[config.mk]
export PLATFORM = asap7
export DESIGN_NAME = psum_unpack_acc
export DESIGN_NICKNAME = d
export VERILOG_FILES = /design/src/rtl/opu_pkg.sv /design/src/rtl/lane_sat_add.sv /design/src/rtl/psum_unpack_acc.sv
export SDC_FILE = /design/constraint.sdc
export NUM_CORES = 1
export LEC_CHECK = 0
export BUFFER_PORTS_ARGS = -buffer_cell BUFx2_ASAP7_75t_R
export CORE_MARGIN = 1
export CORE_UTILIZATION = 55
export CORNER = TC
export CTS_CLUSTER_DIAMETER = 10
export DETAILED_ROUTE_END_ITERATION = 8
export PLACE_DENSITY = 0.76
export SYNTH_ARGS = -nofsm -noshare
export SYNTH_HDL_FRONTEND = slang
export SYNTH_SLANG_ARGS = --single-unit
[constraint.sdc]
# times in ps, capacitances in fF
create_clock -name clk -period 1375 [get_ports clk]
set_input_delay 0 -clock clk [delete_from_list [all_inputs] [get_ports clk]]
set_output_delay 0 -clock clk [all_outputs]
set_load 1 [all_outputs]
[src/rtl/opu_pkg.sv]
// Shared definitions for the product-word unpack/accumulate path.
package opu_pkg;

  localparam int unsigned LANES_INT8X4  = 4;
  localparam int unsigned LANES_INT16X2 = 2;
  localparam int unsigned LANES_MAX     = 4;
  localparam int unsigned P_W           = 32;
  localparam int unsigned RAW_W         = 16;

  localparam logic MODE_INT16X2 = 1'b0;
  localparam logic MODE_INT8X4  = 1'b1;

  typedef enum logic {
    IDLE  = 1'b0,
    ACCUM = 1'b1
  } opu_state_e;

  // Extract lane idx of a packed product word as a 16-bit signed value
  function automatic logic [RAW_W-1:0] lane_raw(input logic [P_W-1:0] p,
                                                input logic           mode,
                                                input int unsigned    idx);
    logic [P_W-1:0] sh;
    logic [RAW_W-1:0] r;
    r = '0;
    if (mode == MODE_INT8X4) begin
      sh = p >> (8 * idx);
      r  = {{8{sh[7]}}, sh[7:0]};
    end else if (idx < LANES_INT16X2) begin
      sh = p >> (16 * idx);
      r  = sh[15:0];
    end
    return r;
  endfunction

endpackage

[src/rtl/lane_sat_add.sv]
// Signed saturating adder for one accumulator lane.
module lane_sat_add #(
  parameter int unsigned ACC_W = 24
) (
  input  logic [ACC_W-1:0] acc_i,
  input  logic [ACC_W-1:0] add_i,
  output logic [ACC_W-1:0] sum_o,
  output logic             sat_o
);

  logic [ACC_W:0] wide;

  // One extra bit exposes overflow; clamp to the signed bound of the true sign
  always_comb begin
    wide  = {acc_i[ACC_W-1], acc_i} + {add_i[ACC_W-1], add_i};
    sum_o = wide[ACC_W-1:0];
    sat_o = 1'b0;
    if (wide[ACC_W] != wide[ACC_W-1]) begin
      sat_o = 1'b1;
      sum_o = wide[ACC_W] ? {1'b1, {(ACC_W-1){1'b0}}} : {1'b0, {(ACC_W-1){1'b1}}};
    end
  end

endmodule

[src/rtl/psum_unpack_acc.sv]
// Unpacks int8x4 / int16x2 product words and accumulates per-lane dot-product sums.
module psum_unpack_acc
  import opu_pkg::*;
#(
  parameter int unsigned ACC_W = 24,
  parameter int unsigned CNT_W = 10
) (
  input  logic                 clk,
  input  logic                 reset_n,
  input  logic [P_W-1:0]       p,
  input  logic                 p_mode,
  input  logic                 p_valid,
  input  logic                 p_last,
  output logic                 p_ready,
  input  logic                 flush,
  output logic [4*ACC_W-1:0]   acc_data,
  output logic                 acc_mode,
  output logic [CNT_W-1:0]     acc_len,
  output logic [3:0]           acc_sat,
  output logic                 acc_valid,
  input  logic                 acc_ready,
  output logic                 err_mode
);

  opu_state_e                           state_q;
  logic                                 mode_q;
  logic [LANES_MAX-1:0][ACC_W-1:0]      acc_q;
  logic [CNT_W-1:0]                     cnt_q;
  logic [LANES_MAX-1:0]                 sat_q;

  logic                                 beat_fire;
  logic                                 first_beat;
  logic                                 eff_mode;
  logic [LANES_MAX-1:0][ACC_W-1:0]      addend;
  logic [LANES_MAX-1:0][ACC_W-1:0]      acc_base;
  logic [LANES_MAX-1:0][ACC_W-1:0]      sum_d;
  logic [LANES_MAX-1:0]                 lane_sat;
  logic [LANES_MAX-1:0]                 sat_d;
  logic [CNT_W-1:0]                     cnt_base;
  logic [CNT_W-1:0]                     cnt_d;

  // Input handshake: blocked by flush or by an undrained result
  assign p_ready    = !flush && (!acc_valid || acc_ready);
  assign beat_fire  = p_valid && p_ready;
  assign first_beat = (state_q == IDLE);
  // Mode is taken from the first beat and held for the rest of the vector
  assign eff_mode   = first_beat ? p_mode : mode_q;

  for (genvar gi = 0; gi < LANES_MAX; gi++) begin : g_lane
    logic [RAW_W-1:0] raw;
    assign raw          = lane_raw(p, eff_mode, gi);
    assign addend[gi]   = {{(ACC_W-RAW_W){raw[RAW_W-1]}}, raw};
    assign acc_base[gi] = first_beat ? '0 : acc_q[gi];

    lane_sat_add #(.ACC_W(ACC_W)) u_add (
      .acc_i (acc_base[gi]),
      .add_i (addend[gi]),
      .sum_o (sum_d[gi]),
      .sat_o (lane_sat[gi])
    );
  end

  // Per-vector sticky saturation and saturating beat count
  always_comb begin
    sat_d    = (first_beat ? '0 : sat_q) | lane_sat;
    cnt_base = first_beat ? '0 : cnt_q;
    cnt_d    = (&cnt_base) ? cnt_base : cnt_base + CNT_W'(1);
  end

  // FSM, accumulators and result register
  always_ff @(posedge clk or negedge reset_n) begin
    if (!reset_n) begin
      state_q   <= IDLE;
      mode_q    <= MODE_INT16X2;
      acc_q     <= '0;
      cnt_q     <= '0;
      sat_q     <= '0;
      acc_data  <= '0;
      acc_mode  <= MODE_INT16X2;
      acc_len   <= '0;
      acc_sat   <= '0;
      acc_valid <= 1'b0;
      err_mode  <= 1'b0;
    end else begin
      if (acc_valid && acc_ready) begin
        acc_valid <= 1'b0;
      end
      if (flush) begin
        state_q <= IDLE;
        acc_q   <= '0;
        cnt_q   <= '0;
        sat_q   <= '0;
      end else if (beat_fire) begin
        if (!first_beat && (p_mode != mode_q)) begin
          err_mode <= 1'b1;
        end
        if (p_last) begin
          acc_data  <= sum_d;
          acc_mode  <= eff_mode;
          acc_len   <= cnt_d;
          acc_sat   <= sat_d;
          acc_valid <= 1'b1;
          state_q   <= IDLE;
          acc_q     <= '0;
          cnt_q     <= '0;
          sat_q     <= '0;
        end else begin
          state_q <= ACCUM;
          mode_q  <= eff_mode;
          acc_q   <= sum_d;
          cnt_q   <= cnt_d;
          sat_q   <= sat_d;
        end
      end
    end
  end

endmodule
======== Yosys cells after proc, flatten, opt, wreduce, memory -nomap -nowiden ========
Cells that the tools add are included.
cells by class
  add/subtract/negate cells ............... 5
  multiply operators ...................... 0
  divide/modulo/power cells ............... 0
  magnitude comparators ................... 0
  eq/ne operators ......................... 5
  shift operators ......................... 0
  mux-type cells .......................... 40
  bitwise gates (word level) .............. 3
  reductions and logical operators ........ 12
operators by type and width
  cell                   number
  $mux 24                12
  $mux 96                3
  $add 24x16->25         4
  $mux 16                4
  $mux 10                5
  $mux 4                 4
  $mux 1                 12
  $add 10x1->10 const B  1
  $reduce_and 10->1      1
  $reduce_and 3->1       3
  $ne 1x1->1             5
  $logic_and 1x1->1      4
  $or 4x4->4             1
  $logic_not 1->1        2
  $not 1->1              2
  $reduce_bool 2->1      1
  $logic_or 1x1->1       1
storage, ports and cells
  register bits after elaboration ......... 225
  bits in latches ......................... 0
  memory bits (writable) .................. 0
  bits in read-only memories .............. 0
  output and inout bits ................... 114
  memories ................................ 0

======== Depth between registers and ports, before layout ========
Gate-level depths: netlist (run 1).
  depth after elaboration ................. 9
  depth in mapped cells ................... 21
  gate-level depth less buffers ........... 17

======== Cells and area by module ========
Synthesis (run 1) repeated with hierarchy kept, for this count alone.
unflattened totals
  cell total of the unflattened synthesis .. 2028
  area, all modules ....................... 261.274 um2
modules (own cells, without submodules)
  module                               instances  cells each  area each (um2)  sequential area each (um2)
  psum_unpack_acc                      1          1051        153.557          85.293
  lane_sat_add at g_lane[0].u_add ...  3          252         27.615           0.000
  lane_sat_add at g_lane[3].u_add      1          221         24.873           0.000

======== Worst setup path after synthesis (run 1) ========
No wires, ideal clock.
  path type ............................... register to register
  from .................................... register state_q
  to ...................................... register acc_q[20] in the netlist's numbering
  arrival ................................. 691.8 ps
  required time ........................... 1353.7 ps
  setup slack ............................. 661.9 ps
  cell stages (with the launch flop) ...... 21
  buffers on the path ..................... 9
  cell sequence ........................... DFFASRHQNx1 -> BUFx6f -> BUFx3 -> BUFx3 -> BUFx3 -> BUFx2 -> BUFx3 -> BUFx2 -> BUFx2 -> BUFx2 -> NOR2x1 -> FAx1 -> AO221x1 -> OA21x2 -> OA211x2 -> OAI22x1 -> AO32x1 -> AO32x1 -> AO21x1 -> XNOR2x2 -> AO221x1
between the ends
  cells in the longest elaborated chain, start to end .. 8
  elaborated cells on any way between the ends .. 10
RTL lines
  what                                   RTL line                                RTL
  start, declared                        psum_unpack_acc.sv:25                   opu_state_e state_q;
  start signal, assigned                 psum_unpack_acc.sv:73                   state_q <= IDLE;
  start signal, assigned                 psum_unpack_acc.sv:89                   state_q <= IDLE;
  start signal, assigned                 psum_unpack_acc.sv:103                  state_q <= IDLE;
  $mux 1                                 psum_unpack_acc.sv:47                   assign eff_mode = first_beat ? p_mode : mode_q;
  $mux 16                                opu_pkg.sv:25                           if (mode == MODE_INT8X4) begin
  $add 24x16->25 (*)                     lane_sat_add.sv:15                      wide = {acc_i[ACC_W-1], acc_i} + {add_i[ACC_W-1], add_i};
  $mux 24 or $ne 1x1->1 (tied branches)  lane_sat_add.sv:20, lane_sat_add.sv:18
  $mux 24 (*)                            lane_sat_add.sv:18                      if (wide[ACC_W] != wide[ACC_W-1]) begin
  $mux 96 (*)                            psum_unpack_acc.sv:97                   if (p_last) begin
  $mux 96 (*)                            psum_unpack_acc.sv:93                   end else if (beat_fire) begin
  $mux 96 (*)                            psum_unpack_acc.sv:88                   if (flush) begin
  end signal, assigned                   psum_unpack_acc.sv:110                  acc_q <= sum_d;
  end, declared                          psum_unpack_acc.sv:27                   logic [LANES_MAX-1:0][ACC_W-1:0] acc_q;
Mark *: on every way between the ends. The rest lies on a longest branch, timed or not. The select of a mux whose other input is x is not followed.
A chain may end at the register's enable or synchronous reset.

======== Worst setup path after layout (run 1) ========
  from .................................... register state_q
  to ...................................... register acc_data[46]
between the ends
  cells in the longest elaborated chain, start to end .. 5
  elaborated cells on any way between the ends .. 7
RTL lines
  what                                   RTL line                                RTL
  $mux 1                                 psum_unpack_acc.sv:47
  $mux 16                                opu_pkg.sv:25
  $add 24x16->25 (*)                     lane_sat_add.sv:15
  $mux 24 or $ne 1x1->1 (tied branches)  lane_sat_add.sv:20, lane_sat_add.sv:18
  $mux 24 (*)                            lane_sat_add.sv:18
  end signal, assigned                   psum_unpack_acc.sv:98                   acc_data <= sum_d;
  end, declared                          psum_unpack_acc.sv:16                   output logic [4*ACC_W-1:0] acc_data,
Mark *: on every way between the ends. The rest lies on a longest branch, timed or not.

==> results of run 1 <==
## final cells by class
class / instances / area (um2)
timing repair buffer: 202 / 15.5
multi-input combinational: 1480 / 167
tap: 164 / 4.78
sequential: 225 / 85.3
tie: 225 / 9.84
inverter: 254 / 11.2
fill: 2596 / 194
clock inverter: 7 / 1.82
clock buffer: 18 / 5.09
## synth_stat cells (2+ instances only)
cell type	number
AND2x2	104
AND3x1	65
AND4x1	22
AND5x1	4
AO211x2	4
AO21x1	149
AO221x1	47
AO22x1	6
AO31x2	13
AO32x1	58
AOI211x1	6
AOI21x1	53
AOI22x1	28
BUFx2	137
BUFx3	18
BUFx6f	6
DFFASRHQNx1	225
FAx1	8
INVx1	252
MAJx2	33
NAND2x1	139
NAND3x1	2
NOR2x1	107
NOR3x1	8
OA211x2	44
OA21x2	149
OA22x2	7
OA31x2	7
OAI21x1	38
OAI22x1	62
OR2x2	45
OR3x1	75
OR4x1	14
OR5x1	8
XNOR2x2	147
XOR2x2	19
## cells by family after synthesis
kind of cell | Yosys count
xor gates and xnor gates | 167
other | 1
buffers and inverters | 415
adders and majority gates | 41
AOI/OAI and AO/OA | 676
DFF | 225
and+or+nand+nor | 596
## where the power goes
group / switching [mW] / internal [mW] / total (mW)
registers: 0.0243 / 0.191 / 0.215
clock network: 0.0806 / 0.0830 / 0.164
logic: 0.141 / 0.123 / 0.264
## critical path, delay by kind of cell, from the launching register on
family / cells / cell delay, ps
compound gates: 2 / 50
buf+inv: 4 / 210
simple gates: 10 / 400
fa+ha+maj: 1 / 139
flops: 1 / 67
xor+xnor: 1 / 49
## sequential cells by signal, indices dropped and copies added, names as in the netlist
name and count:
acc_q 96, cnt_q 10, err_mode 1, acc_mode 1, acc_len 10, acc_data 96
mode_q 1, state_q 1, acc_sat 4, acc_valid 1, sat_q 4
## per-layer routing
layer  vias to the layer above  share of wire
M1                        7641              -
M2                       11833           0.36
M3                        1721           0.47
M4                         139           0.15
M5                           2          0.019
M6                           2              0
M7                           -        0.00076
## cells in the final DEF (no fill, tap or decap), types with 12 or more instances in the layout
cell type    netlist  layout
AND2x2           104     104
AND3x1            65      65
AND4x1            22      22
AO21x1           149     148
AO221x1           47      47
AO31x2            13      13
AO32x1            58      58
AOI21x1           53      53
AOI22x1           28      28
BUFx16f            0      14
BUFx2            137     184
BUFx3             18      12
DFFASRHQNx1      225     225
INVx1            252     251
MAJx2             33      33
NAND2x1          139     139
NOR2x1           107     107
OA211x2           44      44
OA21x2           149     149
OAI21x1           38      38
OAI22x1           62      62
OR2x2             45      45
OR3x1             75      75
OR4x1             14      14
TIEHIx1            1     225
XNOR2x2          147     147
XOR2x2            19      19
## worst max-delay path by stage
stage               startpoint      endpoint  cells after the start
floorplan              state_q     acc_q[20]                     20
global placement       state_q  acc_data[46]                     18
finish                 state_q  acc_data[46]                     18
global route           state_q  acc_data[46]                     18
CTS                    state_q  acc_data[46]                     18
detailed placement     state_q  acc_data[46]                     18
==> flow_metrics.py, run 1 <==
metrics = {
    "outcome": {
        "status": "complete, no violations",
    },
    "global_route": {
        "busiest_layer": "M2",
        "grt_util_m4": 0.0377,
        "grt_pass1_wl_um": 10100,
        "use_m2": 0.330,
        "overflow": 0,
        "grt_use_total": 0.131,
        "grt_pass1_vias": 18814,
        "grt.m3_usage": 0.258,
        "grt_max_degree": 118,
    },
    "floorplan": {
        "die_w_um": 24.4,
        "rows": 82,
        "dieHeight_um": 24.4,
        "die-area_um2": 594,
        "core-area_um2": 494,
        "ios": 153,
        "start_util": 0.558,
    },
    "power": {
        "vdd_drop_max_v": 0.00107,
        "leakagePower_nw": 218,
        "cellPowerDensity_nw_per_um2": 2140,
        "p_total_uw": 643,
    },
    "setup_path": {
        "r2r_cells": 18,
        "critical-path-slowest-cell": "FAx1",
        "path_common_cell": "NAND2x1",
        "start_kind": "register",
        "cp_max_fo": 76,
        "endpoint_kind": "register",
        "cp.required_ps": 1443,
        "r2r-start": "state_q",
        "timing.rr.end": "acc_data[46]",
        "worstPathArrival_ps": 1017,
        "r2r_slack_ps": 426,
        "cpPeakStageDelay_ps": 139,
        "crit_type": "register to register",
        "worstPathCellList": "BUFx6f > NOR2x1 > BUFx3 > OR3x1 > NAND2x1 > INVx2 > XNOR2x2 > AND3x1 > NAND2x1 > OAI21x1 > AO32x1 > FAx1 > BUFx3 > OR2x2 > NAND2x1 > NOR2x1 > NAND2x1 > AND3x1",
    },
    "logic_synthesis": {
        "syn_avg_cell_area_um2": 0.130,
        "synth_ff_type": "DFFASRHQNx1",
        "synth_largest_area_cell": "DFFASRHQNx1",
        "yosys.area.top_type_share": 0.310,
        "seq_area_frac_synth": 0.310,
        "synth_cell_type_count": 48,
        "ys_ff_latch": 225,
        "async_flop_share": 1.00,
        "synth_comb_area_leader": "compound AO/OA/AOI/OAI gates",
        "synth_cells": 2121,
        "synth_compound_area_frac": 0.290,
        "ys_warn_count": 1,
        "ys_top_cells_by_area": "DFFASRHQNx1, XNOR2x2, OA21x2",
        "synth-xor-area-share": 0.0973,
        "synth-simple-area-share": 0.196,
        "synth_fa_ha_area_frac": 0.0216,
        "synth.cell_area_um2": 275,
    },
    "placement": {
        "dp_slack_ps": 433,
        "gp_congestion": 0.615,
        "placed_area_um2": 291,
        "dpl.hpwl_um": 4710,
        "portBuffers": 152,
        "placedCellCount": 2517,
    },
    "flow_run": {
        "cap_violations": 0,
    },
    "cells_and_area": {
        "nets": 2452,
        "syn_to_final_growth_pct": 8.92,
        "post-route-util": 0.608,
        "fin_cells": 2575,
        "design_area_um2": 300,
        "drive_gt1_frac": 0.336,
        "diodes": 0,
    },
    "clocking": {
        "ctsHoldBuffers": 32,
        "numCtsBuffers": 17,
        "cts_tree": "built",
        "cts_setup_buffers": 0,
        "clk_pin_slew_ps": 16,
        "clkLatencyLatePin_ps": 90,
        "cts_root_buffer": "BUFx8",
        "clock_path_buffers": 3,
        "cts_sinks": 225,
        "htree_levels": 1,
    },
    "routing": {
        "ant_nets": 0,
        "vias_per_cell": 8.29,
        "vias": 21338,
        "routed_wl_um": 6570,
        "drc": 0,
        "post_drt_wl_per_cell_um": 2.55,
        "wl_m2_um": 2350,
        "drtIter0Drc": 579,
        "first_pass_iters": 4,
        "wl_m3_um": 3100,
        "m4_length_um": 985,
    },
    "timing": {
        "max_freq_mhz": 1050,
        "finalWorstSetupSlack_ps": 426,
        "fin_skew_ps": 9.00,
        "tightest_slew_ps": 231,
        "hold_viol_final": 0,
        "maxSlewViolCount": 0,
        "rsz0062_at_grt": "false",
        "layout_min_cycle_time_ps": 949,
        "maxSlewHeadroom": 0.277,
        "hold_slack_ps": 3.11,
        "fin_setup_tns_ps": 0,
        "finalCritPeriodShare": 0.691,
        "setup_viol": 0,
    },
    "hold_path": {
        "holdPathStages": 6,
        "hp-start": "p[19]",
        "hold_path_class": "primary input to register",
        "min_to": "acc_q[52]",
    },
}
No activity file was read; power rests on OpenSTA's default activity.
==> run 2: changes to the inputs <==
ABC_AREA = 1   (was not set)
clock period = 980 ps   (was 1375 ps; I/O delays follow)
==> run 2 against run 1 <==
The run now ends with slew limit unresolved. Setup slack worse by 340 ps. Maximum frequency grew 6.4%. Wire length is 8.6% lower. Power is 32% higher. Final area grew 1.1%. Clock skew increased by 4.6 ps. Register-to-register slack lost 340 ps. Critical path depth is the same. Final cell count rose by 8.0%. Worst hold slack better by 1.5 ps. Synthesized cell count grew 7.0%. Non-clock buffer count fell by 11. Largest power group unchanged. Highest routed layer is now M5.
==> flow_metrics.py, run 2 <==
metrics = {
    "global_route": {
        "grt_pass1_wl_um": 9500,
        "grt_pass1_vias": 18338,
        "grt_use_total": 0.122,
        "grt_max_degree": 90,
        "overflow": 0,
    },
    "floorplan": {
        "start_util": 0.559,
        "die_w_um": 24.4,
        "rows": 82,
        "core-area_um2": 495,
        "die-area_um2": 597,
        "ios": 153,
        "dieHeight_um": 24.4,
    },
    "logic_synthesis": {
        "ys_top_cells_by_area": "DFFASRHQNx1, NOR2x1, AOI21x1",
        "synth_most_common_cell": "INVx1",
        "seq_area_frac_synth": 0.308,
        "yosys.area.top_type_share": 0.308,
        "ys_warn_count": 1,
        "ys_top_cells_by_count": "INVx1, NOR2x1, AOI21x1, DFFASRHQNx1, OAI21x1",
        "ys_ff_latch": 225,
        "synth_cells": 2270,
        "synth_cell_type_count": 37,
        "async_flop_share": 1.00,
        "synth_ff_type": "DFFASRHQNx1",
        "syn_avg_cell_area_um2": 0.122,
        "synth_largest_area_cell": "DFFASRHQNx1",
        "synth.cell_area_um2": 277,
    },
    "power": {
        "cellPowerDensity_nw_per_um2": 2800,
        "p_total_uw": 850,
        "vdd_drop_max_v": 0.00143,
        "leakagePower_nw": 217,
    },
    "setup_path": {
        "critPathTopFamily": "simple AND/OR/NAND/NOR gates",
        "worstPathArrival_ps": 951,
        "worstPathCellList": "BUFx6f > NAND2x2 > AOI21x1 > AOI21x1 > AND2x2 > NOR2x1 > AND2x2 > AND2x2 > AOI21x1 > INVx1 > AO21x1 > FAx1 > AND2x2 > NOR2x1 > INVx1 > AOI21x1 > AOI21x1 > OAI21x1",
        "critPathBufInv": 3,
        "cp_max_fo": 64,
        "path_common_cell": "AOI21x1",
        "crit_type": "register to register",
        "critical-path-slowest-cell": "AOI21x1",
        "endpoint_kind": "register",
        "cp.required_ps": 1038,
        "cpPeakStageDelay_ps": 93,
        "start_kind": "register",
    },
    "clocking": {
        "clock_path_buffers": 3,
        "cts_setup_buffers": 0,
        "htree_levels": 1,
        "clkLatencyLatePin_ps": 93,
        "cts_sinks": 225,
        "cts_root_buffer": "BUFx8",
        "cts_tree": "built",
        "clk_pin_slew_ps": 16,
        "numCtsBuffers": 16,
    },
    "routing": {
        "m4_length_um": 691,
        "ant_nets": 0,
        "drtIter0Drc": 364,
        "wl_m3_um": 3060,
        "drc": 0,
        "routed_wl_um": 6000,
        "post_drt_wl_per_cell_um": 2.16,
        "wl_m2_um": 2090,
        "vias": 20020,
        "first_pass_iters": 4,
        "vias_per_cell": 7.20,
    },
    "hold_path": {
        "hold_path_class": "primary input to register",
    },
    "timing": {
        "maxSlewViolCount": 24,
        "finalWorstSetupSlack_ps": 87.5,
        "setup_viol": 0,
        "fin_setup_tns_ps": 0,
        "tightest_slew_ps": 343,
        "rsz0062_at_grt": "false",
        "fin_skew_ps": 13.6,
        "finalCritPeriodShare": 0.911,
        "layout_min_cycle_time_ps": 893,
        "max_freq_mhz": 1120,
        "maxSlewHeadroom": -0.0720,
        "hold_viol_final": 0,
    },
    "placement": {
        "portBuffers": 152,
        "dpl.hpwl_um": 4620,
        "gp_congestion": 0.601,
        "placed_area_um2": 295,
        "dp_slack_ps": 94.5,
    },
    "cells_and_area": {
        "design_area_um2": 303,
        "top_regs": "acc_data (96), acc_q (96)",
        "diodes": 0,
        "final_cell_mix": "INVx1, NOR2x1, AOI21x1",
        "drive_gt1_frac": 0.201,
        "nets": 2656,
        "syn_to_final_growth_pct": 9.68,
        "layout_commonest_cell": "INVx1",
    },
    "outcome": {
        "status": "finished, violations left",
        "violations": "slew limit",
    },
    "flow_run": {
        "cap_violations": 0,
    },
}
-- run 2: changes by cell type after synthesis, moves of 93 or more --
| cell | delta |
|---|---|
| NOR2x1 | +243 |
| INVx1 | +181 |
| AOI21x1 | +180 |
| OAI21x1 | +136 |
| XNOR2x2 | -131 |
| XOR2x2 | +93 |
-- run 2: what timing repair did --
| action | in CTS | in global routing |
|---|---|---|
| hold endpoints to repair | 97 | 1 |
| hold buffers | 24 | 1 |
| setup endpoints to repair | 0 | 0 |
-- run 2: worst paths after layout --
check | start | to | slack (ps) | depth (start not counted)
max in group asynchronous | reset_n | acc_q[4] | 777 | 8
max | state_q | acc_q[46] | 87 | 18
min in group asynchronous | reset_n | acc_data[59] | 15 | 7
max reg2reg | state_q | acc_q[46] | 87 | 18
min | p[8] | acc_data[24] | 5 | 6
min reg2reg | err_mode | err_mode | 56 | 1
-- run 2: power breakdown --
part | leakage (nW) | switching (mW) | internal (mW)
sequential | 36.6 | 0.0213 | 0.260
combinational | 170 | 0.204 | 0.133
clock | 9.60 | 0.107 | 0.126
total | 217 | 0.332 | 0.518
-- run 2: area by class of cell --
class,count,area (um2)
flip-flops and latches,225,85.3
repair buffers,191,14.5
tie cells,225,9.84
clock buffers,22,5.74
well taps,164,4.78
fillers,2682,191
inverters,445,19.8
multi-input cells,1505,162
clock inverters,5,1.17
-- run 2: metal layers --
layer	share of wire	track usage
M2	0.35	0.287
M3	0.51	0.260
M4	0.12	0.0238
M5	0.026	0.0195
M6	0	0
M7	0	0
-- run 2: cells by family after synthesis --
logic type / after synthesis / share of synthesized area
compound gates: 694 / 0.281
simple gates: 672 / 0.224
buf+inv: 539 / 0.105
flops: 225 / 0.308
xor+xnor: 131 / 0.0761
fa+ha+maj: 8 / 0.00590
other cells: 1 / 0.000158
-- run 2: tightest hold or removal path, delay by kind of cell --
family | cells | cell delay (ps)
buffers and inverters | 2 | 33
AOI/OAI and AO/OA | 4 | 77
-- run 2: metrics by stage --
stage,utilization,hold slack (ps),instances
finish,0.613,4.58,2782
floorplan,-,-21.2,2494
detailed placement,0.595,9.71,2730
global route,0.613,1.02,2782
CTS,0.613,1.09,2781
global placement,0.595,7.83,2730
==> run 3: changes to the inputs <==
CORE_UTILIZATION = 35   (was 55)
PLACE_DENSITY = not set   (was 0.76)
==> run 3 against run 2 <==
The flow finishes with violations (hold timing). Critical path depth increased by 2. Sequential power about the same. Final area increased by 2.5%. Largest cell class unchanged. Critical path type unchanged. Worst hold slack got worse by 6.3 ps. Maximum frequency increased by 3.9%. Sequential share of layout area decreased by 0.70 points. Sequential cell count unchanged.
==> flow_metrics.py, run 3 (same netlist as run 2, synthesis figures left out) <==
metrics = {
    "outcome": {
        "status": "finished, violations left",
        "violations": "hold timing",
    },
    "clocking": {
        "cts_setup_buffers": 0,
        "clkLatencyLatePin_ps": 92,
        "cts_sinks": 225,
        "htree_levels": 1,
        "numCtsBuffers": 21,
        "cts_tree": "built",
        "cts_root_buffer": "BUFx8",
        "clk_pin_slew_ps": 16,
        "ctsHoldBuffers": 31,
        "clock_path_buffers": 3,
    },
    "setup_path": {
        "start_kind": "register",
        "endpoint": "acc_data[26]",
        "cp_max_fo": 25,
        "worstPathArrival_ps": 945,
        "crit_type": "register to register",
        "critical_path.startpoint": "state_q",
        "timing.rr.end": "acc_data[26]",
        "r2r-start": "state_q",
        "r2r_slack_ps": 121,
        "r2r_cells": 20,
        "endpoint_kind": "register",
        "cp.required_ps": 1066,
    },
    "routing": {
        "post_drt_wl_per_cell_um": 2.31,
        "drc": 0,
        "first_pass_iters": 4,
        "vias_per_cell": 7.04,
        "drtIter0Drc": 313,
        "routed_wl_um": 6700,
        "ant_nets": 0,
        "vias": 20418,
    },
    "floorplan": {
        "dieHeight_um": 30.1,
        "die_w_um": 30.1,
        "start_util": 0.354,
        "rows": 103,
        "ios": 153,
        "core-area_um2": 781,
        "die-area_um2": 907,
    },
    "power": {
        "power_switching_share": 0.394,
        "p_seq_frac": 0.307,
        "net-switching-power_uw": 361,
        "cellPowerDensity_nw_per_um2": 2940,
        "power.share.combinational": 0.373,
        "vdd_drop_max_v": 0.00178,
        "p_total_uw": 916,
        "leakagePower_nw": 223,
        "p_int_uw": 555,
        "p_clk_frac": 0.320,
    },
    "cells_and_area": {
        "drive_gt1_frac": 0.208,
        "seqCellArea_um2": 85.3,
        "diodes": 0,
        "fin_cells": 2900,
        "layout_commonest_cell": "INVx1",
        "top_regs": "acc_data (96), acc_q (96)",
        "fill_cells": 3955,
        "final_cell_mix": "INVx1, NOR2x1, AOI21x1",
        "syn_to_final_growth_pct": 12.5,
        "nets": 2675,
        "multi_input_area_um2": 162,
    },
    "placement": {
        "placedCellCount": 2831,
        "gp_congestion": 0.605,
        "portBuffers": 152,
        "dpl.hpwl_um": 5070,
        "dp_slack_ps": 140,
    },
    "timing": {
        "finalCritPeriodShare": 0.877,
        "fin_setup_tns_ps": 0,
        "maxSlewViolCount": 0,
        "max_freq_mhz": 1160,
        "hold_slack_ps": -1.76,
        "rsz0062_at_grt": "false",
        "setup_viol": 0,
        "tightest_slew_ps": 256,
        "fin_skew_ps": 10.1,
        "finalWorstSetupSlack_ps": 121,
        "layout_min_cycle_time_ps": 859,
        "maxSlewHeadroom": 0.199,
        "hold_viol_final": 2,
    },
    "global_route": {
        "overflow": 0,
        "grt_pass1_vias": 18848,
        "grt_max_degree": 95,
        "grt_use_total": 0.0886,
        "grt_pass1_wl_um": 10300,
    },
    "hold_path": {
        "hold_path_class": "primary input to async pin",
    },
    "flow_run": {
        "cap_violations": 0,
    },
}
[run 3: cell count changes in the layout (fill, tap and decap cells not counted), moves of 2 or more]
| cell | delta |
|---|---|
| BUFx16f | +4 |
| BUFx6f | +3 |
| CKINVDCx6p67 | +3 |
| BUFx3 | +4 |
| INVx4 | -2 |
| BUFx2 | +6 |
[run 3: layout make-up]
type                            instances  share of cell area
Clock buffer                           26              0.0225
Timing Repair Buffer                  205              0.0520
Multi-Input combinational cell       1505               0.522
Tap cell                              258              0.0242
Clock inverter                         11              0.0104
Sequential cell                       225               0.274
Inverter                              445              0.0635
Tie cell                              225              0.0316
[run 3: power groups by stage]
stage | clock network [mW] | logic (mW) | registers, mW
floorplan | 0 | 0.267 | 0.282
global placement | 0 | 0.339 | 0.286
detailed placement | 0 | 0.341 | 0.286
CTS | 0.297 | 0.345 | 0.282
global route | 0.306 | 0.363 | 0.283
finish | 0.293 | 0.342 | 0.282
[run 3: critical path, stage by stage (launching register included)]
cell and delay [ps]:
DFFASRHQNx1 102, INVx4 54, NAND2x2 43, AOI21x1 52, AOI21x1 94, NOR2x1 36
NOR2x1 30, AND2x2 30, AND2x2 22, AOI21x1 13, INVx1 16, AO21x1 24
FAx1 68, AND2x2 47, NOR2x1 15, BUFx3 30, INVx1 64, NOR2x1 29
AO21x1 29, AO21x1 22, BUFx2 18
[run 3: stage by stage]
step           hold WS (ps)  area [um2]  utilization
6_report              -1.76         311        0.399
4_1_cts               0.242         311        0.398
3_5_place_dp           27.3         298        0.382
2_1_floorplan         -21.2         287            -
3_3_place_gp           26.5         298        0.382
5_1_grt                3.47         311        0.399
[run 3: how the worst min path moves through the flow]
stage,startpoint,end,slack [ps]
2_1_floorplan,reset_n,acc_data[0],-21
3_3_place_gp,reset_n,acc_data[9],27
3_5_place_dp,reset_n,acc_data[9],27
4_1_cts,p[26],acc_data[74],0.2
5_1_grt,reset_n,acc_q[48],3
6_report,reset_n,acc_q[53],-2
[run 3: per-layer routing]
metal / part of all wire / routed length (um) / GRT usage / vias up
M1: - / - / - / 7642
M2: 0.38 / 2570 / 0.210 / 11562
M3: 0.49 / 3290 / 0.182 / 1084
M4: 0.10 / 682 / 0.0248 / 130
M5: 0.023 / 156 / 0.0132 / 0
M6: 0 / 0 / 0 / 0
M7: 0 / 0 / 0 / -
